===== src/rtl/piso_shift_tx.sv =====
`default_nettype none
// ============================================================================
// Module      : piso_shift_tx
// Description : Parallel-in, serial-out shift transmitter. Accepts a WIDTH-bit
//               word over valid/ready and shifts it out one bit per i_ce
//               strobe, with first/last bit markers. Words can stream
//               back-to-back with no idle bit between them.
// Revision    : 1.0 - initial release
// ============================================================================
module piso_shift_tx #(
   parameter int WIDTH     = 8,
   parameter bit MSB_FIRST = 1'b1
) (
   input  logic             CLK,
   input  logic             RST,
   input  logic             i_ce,
   input  logic [WIDTH-1:0] i_data,
   input  logic             i_valid,
   output logic             o_ready,
   output logic             o_serial,
   output logic             o_bit_valid,
   output logic             o_first,
   output logic             o_last
);

   localparam int CW = (WIDTH > 2) ? $clog2(WIDTH) : 1;

   localparam logic [0:0]    c_IDLE  = 1'b0;
   localparam logic [0:0]    c_SHIFT = 1'b1;
   localparam logic [CW-1:0] c_LAST  = CW'(WIDTH - 1);
   localparam logic [CW-1:0] c_ONE   = CW'(1);

   logic [0:0]       r_state;
   logic [WIDTH-1:0] r_sh;
   logic [CW-1:0]    r_cnt;

   logic             w_shifting;
   logic             w_at_last;
   logic             w_ready;
   logic             w_accept;
   logic [WIDTH-1:0] w_sh_next;
   logic             w_out_bit;

   // Bit order only changes which end of the register drives the line and
   // which direction the register moves.
   generate
      if (MSB_FIRST) begin : g_msb_first
         assign w_sh_next = {r_sh[WIDTH-2:0], 1'b0};
         assign w_out_bit = r_sh[WIDTH-1];
      end else begin : g_lsb_first
         assign w_sh_next = {1'b0, r_sh[WIDTH-1:1]};
         assign w_out_bit = r_sh[0];
      end
   endgenerate

   // Handshake: ready in IDLE, or on the strobe that retires the last bit so
   // the next word follows without a gap. i_valid never feeds o_ready.
   always_comb begin
      w_shifting = (r_state == c_SHIFT);
      w_at_last  = (r_cnt == c_LAST);
      w_ready    = (r_state == c_IDLE) | (w_shifting & w_at_last & i_ce);
      w_accept   = i_valid & w_ready;
   end

   // Frame sequencer: load on accept, shift on strobe, reload or idle after
   // the last bit. Reset aborts any frame in progress.
   always_ff @(posedge CLK) begin
      if (RST) begin
         r_state <= c_IDLE;
         r_sh    <= '0;
         r_cnt   <= '0;
      end else begin
         case (r_state)
            c_IDLE: begin
               if (w_accept) begin
                  r_sh    <= i_data;
                  r_cnt   <= '0;
                  r_state <= c_SHIFT;
               end
            end
            c_SHIFT: begin
               if (i_ce) begin
                  if (!w_at_last) begin
                     r_sh  <= w_sh_next;
                     r_cnt <= r_cnt + c_ONE;
                  end else if (w_accept) begin
                     r_sh  <= i_data;
                     r_cnt <= '0;
                  end else begin
                     r_state <= c_IDLE;
                  end
               end
            end
            default: begin
               r_state <= c_IDLE;
            end
         endcase
      end
   end

   // Line outputs come straight from registered state and are forced low in IDLE.
   always_comb begin
      o_ready     = w_ready;
      o_serial    = w_shifting & w_out_bit;
      o_bit_valid = w_shifting;
      o_first     = w_shifting & (r_cnt == '0);
      o_last      = w_shifting & w_at_last;
   end

endmodule
`default_nettype wire


===== config.mk =====
export PLATFORM = asap7
export DESIGN_NAME = piso_shift_tx
export DESIGN_NICKNAME = d
export VERILOG_FILES = /design/src/rtl/piso_shift_tx.sv
export SDC_FILE = /design/constraint.sdc
export NUM_CORES = 1
export LEC_CHECK = 0
export BUFFER_PORTS_ARGS = -buffer_cell BUFx2_ASAP7_75t_R
export CAP_MARGIN = 5
export CORE_MARGIN = 1.2
export CORE_UTILIZATION = 54
export CORNER = TC
export DETAILED_ROUTE_END_ITERATION = 16
export PLACE_DENSITY = 0.79
export SYNTH_ARGS = -nofsm -noshare
export SYNTH_HDL_FRONTEND = slang
export SYNTH_SLANG_ARGS = --single-unit

===== constraint.sdc =====
# times in ps, capacitances in fF
create_clock -name CLK -period 240 [get_ports CLK]
set_input_delay 36 -clock CLK [delete_from_list [all_inputs] [get_ports CLK]]
set_output_delay 36 -clock CLK [all_outputs]
set_load 1 [all_outputs]

==> results_dict.tcl, run 1 <==
set metrics [dict create \
    status "finished with violations" \
    violations "setup timing" \
    total_power_mw 0.1508 \
    ioPinCount 17 \
    place_hpwl_um 160 \
    finClkSkew_ps 4.629 \
    diodes 0 \
    timing.rr.start "r_cnt[1]" \
    fmax_mhz 4146 \
    clock_path_buffers 2 \
    synthAdderAreaFrac_pct 0 \
    synth_seq_area_share_pct 31.87 \
    path_depth 4 \
    maxCapViolations 0 \
    die_width_um 6.908 \
    synth_comb_area_leader "compound AO/OA/AOI/OAI gates" \
    dp_slack_ps 13.84 \
    crit_fanout 8 \
    wl_m3_um 122 \
    wl_m2_um 93 \
    drtAntennaViolNets 0 \
    grt_pass1_wl_um 378 \
    hold_viol 0 \
    synth_area_per_cell_um2 0.1372 \
    clock_tree.htree_level_count 1 \
    min_from "RST" \
    syn2layout_area_growth_pct 32.27 \
    grt_usage_pct 6.191 \
    path_clk_slew_ps 28 \
    vias_per_cell 6.234 \
    worstPathArrival_ps 205 \
    synthXorXnorAreaFrac_pct 0 \
    wirelength_um 248 \
    path_class "reg2out" \
    maxSlewViolCount 0 \
    cts_tree "done" \
    r2r_cells 5 \
    fp.dieH_um 6.908 \
    hold_depth 2 \
    cp_cell_sequence "NOR3x1, NAND2x1, INVx1, BUFx2" \
    synth_simple_gate_area_share_pct 21.25 \
    place.gp.congestion 0.4624 \
    start_util_pct 57.39 \
    io_buffers 16 \
    ys_warn_count 1 \
    critical_path_buf_inv_count 2 \
    hold_class "in2reg" \
    route.m4.wl_um 23 \
    cts.sinks 12 \
    post-route-period-util_pct 100.5 \
    critical-path-top-delay-family "flip-flops" \
    rsz0062_at_grt "true" \
    setup_viol 1 \
    max-vdd-ir-drop_uv 5251 \
    fin_area_um2 14.52 \
    synth_compound_area_share_pct 34.13 \
    r2r-end "r_sh[3]" \
    cpPeakStageDelay_ps 69 \
    period_needed_ps 241.2 \
    numCtsBuffers 3 \
    cp-start-kind "flop" \
    whs_endpoint "r_sh[1]" \
    layout-drive-gt1-share_pct 53.10 \
    cts_hold_buf 0 \
    grt_max_degree 11 \
    syn_area_um2 10.98 \
    grt_overflow 0 \
    ctsRootBufferMaster "BUFx2" \
    drc 0 \
    power_leakage_nw 12.13 \
    max_slew.worst_pin.slew_ps 67.42 \
    fill_cells 97 \
    core_area_um2 19.13 \
    reg2reg_setup_slack_ps 0.8 \
    cp_slowest_cell "DFFHQNx1" \
    postSynthCellCount 80 \
    grt_pass1_vias 847 \
    placed_area_um2 12.74 \
    clk_latency_ps 43 \
    syn_nets 92 \
    firstDrtPassIters 2 \
    rows 16 \
    wire_per_inst_um 1.710 \
    setup_slack_ps -1.193 \
    slew_headroom_pct 78.93 \
    ys_seq_elements 12 \
    nNetsFinal 126 \
    via_count 904 \
    pwr_density_cell_nw_per_um2 10390 \
    ys_types 30 \
    post-route-util_pct 75.91 \
    cp-end-kind "output port" \
    crit_required_ps 204 \
    die_area_um2 47.72 \
    drt_iter0_markers 43 \
]
-- repair_timing --
item                       in CTS  in global routing
pin swaps                       3                  3
hold endpoints to repair        0                  0
setup endpoints to repair       3                  8
setup buffers                   6                  7
cloned                          1                  0
gates resized for setup         0                  2
-- layer usage --
metal | global-route usage [%] | part of all wire [%]
M2 | 13.56 | 38
M3 | 11.68 | 49
M4 | 2.228 | 9.3
M5 | 2.726 | 3.6
M6 | 0 | 0
M7 | 0 | 0
-- metrics by stage --
stage	TNS [ps]	cells	hold slack (ps)
2_1_floorplan	0	80	54.24
3_3_place_gp	0	127	57.75
3_5_place_dp	0	127	57.66
4_1_cts	0	138	16.84
5_1_grt	-24.01	145	15.06
6_report	-1.193	145	14.68
-- logic make-up after synthesis --
group                  Yosys count
buffers and inverters           16
DFF                             12
AOI/OAI and AO/OA               28
and+or+nand+nor                 24
-- cells in the mapped netlist --
cell / count / area (µm²)
DFFHQNx1: 12 / 3.499
NAND2x1: 8 / 0.6998
OA211x2: 7 / 0.8165
AOI211x1: 6 / 1.050
INVx1: 6 / 0.2624
OR3x1: 6 / 0.5249
AO21x1: 4 / 0.3499
BUFx3: 3 / 0.2624
AOI21x1: 2 / 0.2333
BUFx6f: 2 / 0.2916
NOR2x1: 2 / 0.1750
NOR2x2: 2 / 0.2916
OA21x2: 2 / 0.2041
OAI21x1: 2 / 0.2333
AND2x2: 1 / 0.08748
AND3x1: 1 / 0.08748
AND4x1: 1 / 0.1021
AND4x2: 1 / 0.1166
AO221x1: 1 / 0.1458
AO33x2: 1 / 0.1458
AOI221x1: 1 / 0.2041
BUFx12f: 1 / 0.2624
BUFx2: 1 / 0.07290
BUFx4f: 1 / 0.1166
INVx2: 1 / 0.05832
INVx3: 1 / 0.07290
NOR3x1: 1 / 0.1604
OA31x2: 1 / 0.2187
OA33x2: 1 / 0.1458
OR2x2: 1 / 0.08748
-- where the power goes --
part / leakage, nW / switching [mW] / internal [mW]
clock: 0.341 / 0.0218 / 0.0204
combinational: 9.09 / 0.0193 / 0.0215
sequential: 2.70 / 0.00325 / 0.0645
total: 12.1 / 0.0444 / 0.106
-- area by class of cell --
cell class                 instances  area, µm²  area share [%]
inverter                           8     0.4082           2.811
multi-input combinational         53      6.299           43.37
clock buffer                       4     0.3353           2.309
sequential                        12      3.499           24.10
tap                               32     0.9331           6.426
timing repair buffer              36      3.047           20.98
-- registers in the layout (all words and copies together) (netlist names) --
name         count
o_bit_valid      1
r_cnt            3
r_sh             8
-- layout by cell type (no fill, tap or decap) --
| cell | count |
|---|---|
| BUFx3 | 19 |
| OA21x2 | 2 |
| DFFHQNx1 | 12 |
| OA211x2 | 7 |
| INVx1 | 6 |
| OR2x2 | 1 |
| OR3x1 | 6 |
| AO21x1 | 4 |
| OAI21x1 | 2 |
| AND3x1 | 1 |
| AOI211x1 | 6 |
| BUFx4f | 1 |
| NOR2x2 | 2 |
| NAND2x1 | 8 |
| AOI21x1 | 2 |
| AND4x2 | 1 |
| BUFx6f | 2 |
| AO33x2 | 1 |
| OA31x2 | 2 |
| NOR2x1 | 2 |
| INVx4 | 1 |
| NOR3x1 | 1 |
| AND2x2 | 1 |
| AOI221x1 | 1 |
| BUFx2 | 18 |
| OA33x2 | 1 |
| INVx2 | 1 |
| AND4x1 | 1 |
| AO221x1 | 1 |
-- worst max path at each step --
stage	slack [ps]	end	start
floorplan	26	r_sh[1]	r_cnt[1]
global placement	17	r_sh[7]	r_cnt[0]
CTS	0.4	o_last	r_cnt[0]
detailed placement	14	r_sh[7]	r_cnt[0]
global route	-9	o_last	r_cnt[1]
finish	-1	o_last	r_cnt[1]
No activity file was read; power rests on OpenSTA's default activity.
==> run 2, diff against run 1 <==
--- a/config.mk
+++ b/config.mk
@@ -7,11 +7,14 @@
 export LEC_CHECK = 0
 export BUFFER_PORTS_ARGS = -buffer_cell BUFx2_ASAP7_75t_R
 export CAP_MARGIN = 5
+export CELL_PAD_IN_SITES_DETAIL_PLACEMENT = 1
+export CELL_PAD_IN_SITES_GLOBAL_PLACEMENT = 2
+export CORE_ASPECT_RATIO = 1.75
 export CORE_MARGIN = 1.2
-export CORE_UTILIZATION = 54
+export CORE_UTILIZATION = 35
 export CORNER = TC
 export DETAILED_ROUTE_END_ITERATION = 16
-export PLACE_DENSITY = 0.79
+export PLACE_DENSITY_LB_ADDON = 0.1
 export SYNTH_ARGS = -nofsm -noshare
 export SYNTH_HDL_FRONTEND = slang
 export SYNTH_SLANG_ARGS = --single-unit
==> run 2 against run 1 <==
  * The flow still finishes with violations (setup timing)
  * Via count shrank 6.7%
  * Non-clock buffer count shrank 3
  * Final cell count grew 10%
  * Routed wire length shrank 2.8%
  * Die area grew 36%
  * Clock power shrank 26%
  * Critical path depth is the same
  * Largest cell class unchanged
  * Largest power group unchanged
==> results_dict.tcl, run 2 (same netlist as run 1, synthesis figures left out) <==
set metrics [dict create \
    status "finished with violations" \
    violations "setup timing" \
    post-route-period-util_pct 101.2 \
    ctsRootBufferMaster "BUFx2" \
    nNetsFinal 122 \
    clock_tree.htree_level_count 1 \
    via_count 843 \
    setup_slack_ps -2.895 \
    fmax_mhz 4117 \
    drc 0 \
    core_area_um2 29.19 \
    path_class "reg2out" \
    fill_cells 231 \
    pwr_density_cell_nw_per_um2 9448 \
    ioPinCount 17 \
    grt_usage_pct 4.912 \
    io_buffers 16 \
    place.gp.congestion 0.4613 \
    hold_viol 0 \
    layout-drive-gt1-share_pct 52.78 \
    cp-start-kind "flop" \
    grt_overflow 0 \
    grt_pass1_wl_um 398 \
    wire_per_inst_um 1.506 \
    die_width_um 6.633 \
    crit_required_ps 204 \
    hold_class "in2reg" \
    numCtsBuffers 3 \
    path_clk_slew_ps 22 \
    grt_pass1_vias 875 \
    rsz0062_at_grt "true" \
    start_util_pct 37.61 \
    finClkSkew_ps 2.464 \
    drtAntennaViolNets 0 \
    fin_area_um2 14.65 \
    cp-end-kind "output port" \
    max_slew.worst_pin.slew_ps 67.72 \
    diodes 0 \
    largest_reg_flops 8 \
    fp.dieH_um 9.808 \
    worstPathArrival_ps 207 \
    maxCapViolations 0 \
    setup_viol 1 \
    cts_hold_buf 0 \
    wirelength_um 241 \
    final_cell_mix "BUFx2 (17), BUFx3 (17), DFFHQNx1 (11), NAND2x1 (8), OA211x2 (7)" \
    vias_per_cell 5.269 \
    clk_latency_ps 40 \
    max-vdd-ir-drop_uv 2848 \
    cts_tree "done" \
    grt_max_degree 10 \
    drt_iter0_markers 11 \
    maxSlewViolCount 0 \
    total_power_mw 0.1384 \
    rows 26 \
    largest_register "r_sh" \
    cts.sinks 12 \
    die_area_um2 65.06 \
    place_hpwl_um 188.6 \
    slew_headroom_pct 78.84 \
    power_leakage_nw 11.56 \
    placed_area_um2 13.50 \
    period_needed_ps 242.9 \
    syn2layout_area_growth_pct 33.46 \
    firstDrtPassIters 2 \
    crit_fanout 4 \
    clock_path_buffers 2 \
]
-- run 2: cell count changes in the layout (fill, tap and decap cells not counted) --
cell	change
DFFHQNx2	+1
BUFx4f	-1
NOR3x2	+1
BUFx2	-1
BUFx3	-2
DFFHQNx1	-1
INVx3	+1
OA31x2	-1
NOR3x1	-1
INVx4	-1
-- run 2: final cells by class --
class,count,area (µm²),area share [%]
Inverter,8,0.3937,2.687
Tap cell,52,1.516,10.35
Sequential cell,12,3.514,23.98
Timing Repair Buffer,33,2.799,19.10
Multi-Input combinational cell,52,6.211,42.39
Clock buffer,3,0.2187,1.493
-- run 2: per-stage QoR --
stage / worst slack, ps / TNS, ps / hold slack (ps) / std cells / util [%]
floorplan: 25.63 / 0 / 54.24 / 80 / -
global placement: 10.07 / 0 / 57.49 / 149 / 46.25
detailed placement: 7.648 / 0 / 58.44 / 149 / 46.25
CTS: -6.183 / -6.183 / 17.88 / 157 / 49.20
global route: -9.236 / -10.53 / 17.50 / 160 / 50.20
finish: -2.895 / -2.895 / 18.07 / 160 / 50.20
-- run 2: power breakdown --
part           leakage (nW)  internal (mW)  switching, mW
Clock                 0.205         0.0129         0.0185
Sequential             2.75         0.0647        0.00345
Combinational          8.61         0.0204         0.0184
Total                  11.6         0.0980         0.0404
-- run 2: worst max-delay path, cell delays in order, from the launching register on --
cell      delay (ps)
DFFHQNx2          79
OR2x2             32
OA31x2            28
INVx2             10
BUFx3             17
-- run 2: worst paths after layout --
path                  from      end  slack (ps)  cells past startpoint
setup / recovery  r_cnt[0]  o_ready          -3                      4
hold / removal         RST  r_sh[7]          18                      2
setup reg to reg  r_cnt[0]  r_sh[3]          11                      5
hold reg to reg    r_sh[2]  r_sh[2]          58                      1
-- run 2: repair_timing --
item,in CTS,in global routing
endpoints found under the setup margin,3,8
pin swaps,0,3
setup buffers,5,3
resized for setup,2,2
-- run 2: layer usage --
layer / wire length [µm] / track usage [%]
M7: 0 / 0
M6: 0 / 0
M5: 9 / 2.085
M4: 13 / 1.528
M3: 132 / 10.77
M2: 85 / 9.230
==> run 3, diff against run 2 <==
--- a/config.mk
+++ b/config.mk
@@ -5,6 +5,7 @@
 export SDC_FILE = /design/constraint.sdc
 export NUM_CORES = 1
 export LEC_CHECK = 0
+export ABC_CLOCK_PERIOD_IN_PS = 240
 export BUFFER_PORTS_ARGS = -buffer_cell BUFx2_ASAP7_75t_R
 export CAP_MARGIN = 5
 export CELL_PAD_IN_SITES_DETAIL_PLACEMENT = 1
@@ -14,7 +15,7 @@
 export CORE_UTILIZATION = 35
 export CORNER = TC
 export DETAILED_ROUTE_END_ITERATION = 16
-export PLACE_DENSITY_LB_ADDON = 0.1
+export PLACE_DENSITY = 0.8
 export SYNTH_ARGS = -nofsm -noshare
 export SYNTH_HDL_FRONTEND = slang
 export SYNTH_SLANG_ARGS = --single-unit
==> constraint.sdc (replaced) <==
# times in ps, capacitances in fF
create_clock -name CLK -period 240 [get_ports CLK]
set_input_delay 12 -clock CLK [delete_from_list [all_inputs] [get_ports CLK]]
set_output_delay 12 -clock CLK [all_outputs]
set_load 1 [all_outputs]
==> run 3 against run 2 <==
  * The run now ends clean
  * Setup slack gained 7.4 ps
  * Final area shrank 4.1%
  * Clock skew grew 0.33 ps
  * Register-to-register slack lost 6 ps
  * Final cell count shrank 3.1%
  * Hold slack lost 15 ps
  * Critical path type is now reg2reg
  * Critical endpoint is now r_sh[6]
==> results_dict.tcl, run 3 (same netlist as run 1, synthesis figures left out) <==
set metrics [dict create \
    setup_viol 0 \
    pwr-share-comb_pct 27.4 \
    core_area_um2 29.19 \
    drtAntennaViolNets 0 \
    start_util_pct 37.61 \
    max-vdd-ir-drop_uv 1968 \
    p_sw_share_pct 29.38 \
    grt_overflow 0 \
    post-route-util_pct 48.15 \
    layout.cells.non_filler 155 \
    power_leakage_nw 10.63 \
    syn2layout_area_growth_pct 28.02 \
    path_class "reg2reg" \
    largest_reg_flops 8 \
    final_common_cell "BUFx2" \
    clockPowerShare_pct 23.3 \
    clock_path_buffers 2 \
    power.internal_mw 0.09666 \
    fill_cells 214 \
    largest_register "r_sh" \
    io_buffers 16 \
    regArea_um2 3.499 \
    crit_fanout 8 \
    die_area_um2 65.06 \
    dp_slack_ps -0.02361 \
    diodes 0 \
    maxCapViolations 0 \
    holdWs_ps 3.555 \
    wl_m2_um 79 \
    cp-start-kind "flop" \
    layout-drive-gt1-share_pct 48.54 \
    pwr_density_cell_nw_per_um2 9739 \
    grt_max_degree 14 \
    wirelength_um 239 \
    switchingPower_mw 0.04021 \
    route.m4.wl_um 14 \
    power_frac_seq_pct 49.3 \
    max_slew.worst_pin.slew_ps 74.02 \
    post-route-period-util_pct 98.10 \
    grt_usage_pct 4.842 \
    cts.sinks 12 \
    nNetsFinal 117 \
    ctsRootBufferMaster "BUFx2" \
    numCtsBuffers 3 \
    ioPinCount 17 \
    vias_per_cell 5.419 \
    final_cell_mix "BUFx2 (19), DFFHQNx1 (12), BUFx3 (10), NAND2x1 (8), OA211x2 (7)" \
    finClkSkew_ps 2.793 \
    via_count 840 \
    cp-end-kind "flop" \
    path_clk_slew_ps 23 \
    setup_slack_ps 4.550 \
    maxSlewViolCount 0 \
    cts_tree "done" \
    fmax_mhz 4247 \
    clock_tree.htree_level_count 1 \
    hold_class "in2reg" \
    clk_latency_ps 41 \
    firstDrtPassIters 2 \
    fp.dieH_um 9.808 \
    hold_viol 0 \
    die_width_um 6.633 \
    slew_headroom_pct 76.87 \
    wire_per_inst_um 1.542 \
    worstPathArrival_ps 264 \
    crit_required_ps 268 \
    status "complete, no violations" \
    drc 0 \
    period_needed_ps 235.4 \
    rows 26 \
    highest_layer "M5" \
    grt_pass1_vias 888 \
    place.gp.congestion 0.4488 \
    grt_pass1_wl_um 388 \
    placedCellCount 146 \
    place_hpwl_um 186 \
    drt_iter0_markers 6 \
    wl_m3_um 132 \
    multi_input_area_um2 6.080 \
    rsz0062_at_grt "true" \
]
[run 3: per-stage QoR]
step           total power [mW]  cell area (µm²)   TNS, ps
6_report                 0.1369            14.06         0
5_1_grt                  0.1418            14.06    -7.891
4_1_cts                  0.1363            13.79         0
3_5_place_dp             0.1042            13.24  -0.02361
3_3_place_gp             0.1040            13.24         0
2_1_floorplan           0.09783            10.98         0
[run 3: layout make-up]
class	instances	share of cell area (%)
Timing Repair Buffer	28	16.60
Sequential cell	12	24.90
Multi-Input combinational cell	52	43.26
Inverter	8	2.905
Tap cell	52	10.79
Clock buffer	3	1.556
[run 3: per-layer routing]
metal,global-route usage [%],vias to the layer above
M1,-,334
M2,8.436,452
M3,10.67,41
M4,1.395,13
M5,2.780,0
M6,0,0
M7,0,-
[run 3: path summary, 6_finish.rpt]
kind	startpoint	endpoint	slack, ps	depth (start not counted)
max reg2reg	r_cnt[0]	r_sh[6]	5	6
min	i_data[6]	r_sh[6]	4	4
max	r_cnt[0]	r_sh[6]	5	6
min reg2reg	r_sh[3]	r_sh[3]	58	1
[run 3: power by group through the flow]
stage / logic (mW) / registers [mW] / clock network (mW)
final: 0.0376 / 0.0674 / 0.0319
after floorplan: 0.0286 / 0.0693 / 0
after CTS: 0.0362 / 0.0673 / 0.0328
after global routing: 0.0396 / 0.0677 / 0.0345
after global placement: 0.0338 / 0.0702 / 0
after detailed placement: 0.0339 / 0.0703 / 0
[run 3: critical path: stages (launching register included)]
cell,delay (ps)
DFFHQNx1,59
BUFx6f,27
OR2x2,25
OA31x2,35
BUFx3,25
OA33x2,37
AOI21x1,13
[run 3: repair_timing]
item / in CTS / in global routing
pin swaps: 0 / 1
endpoints found under the setup margin: 1 / 3
setup buffers: 3 / 2
gates resized for setup: 0 / 3
endpoints found under the hold margin: 6 / 0
hold buffers: 1 / 0
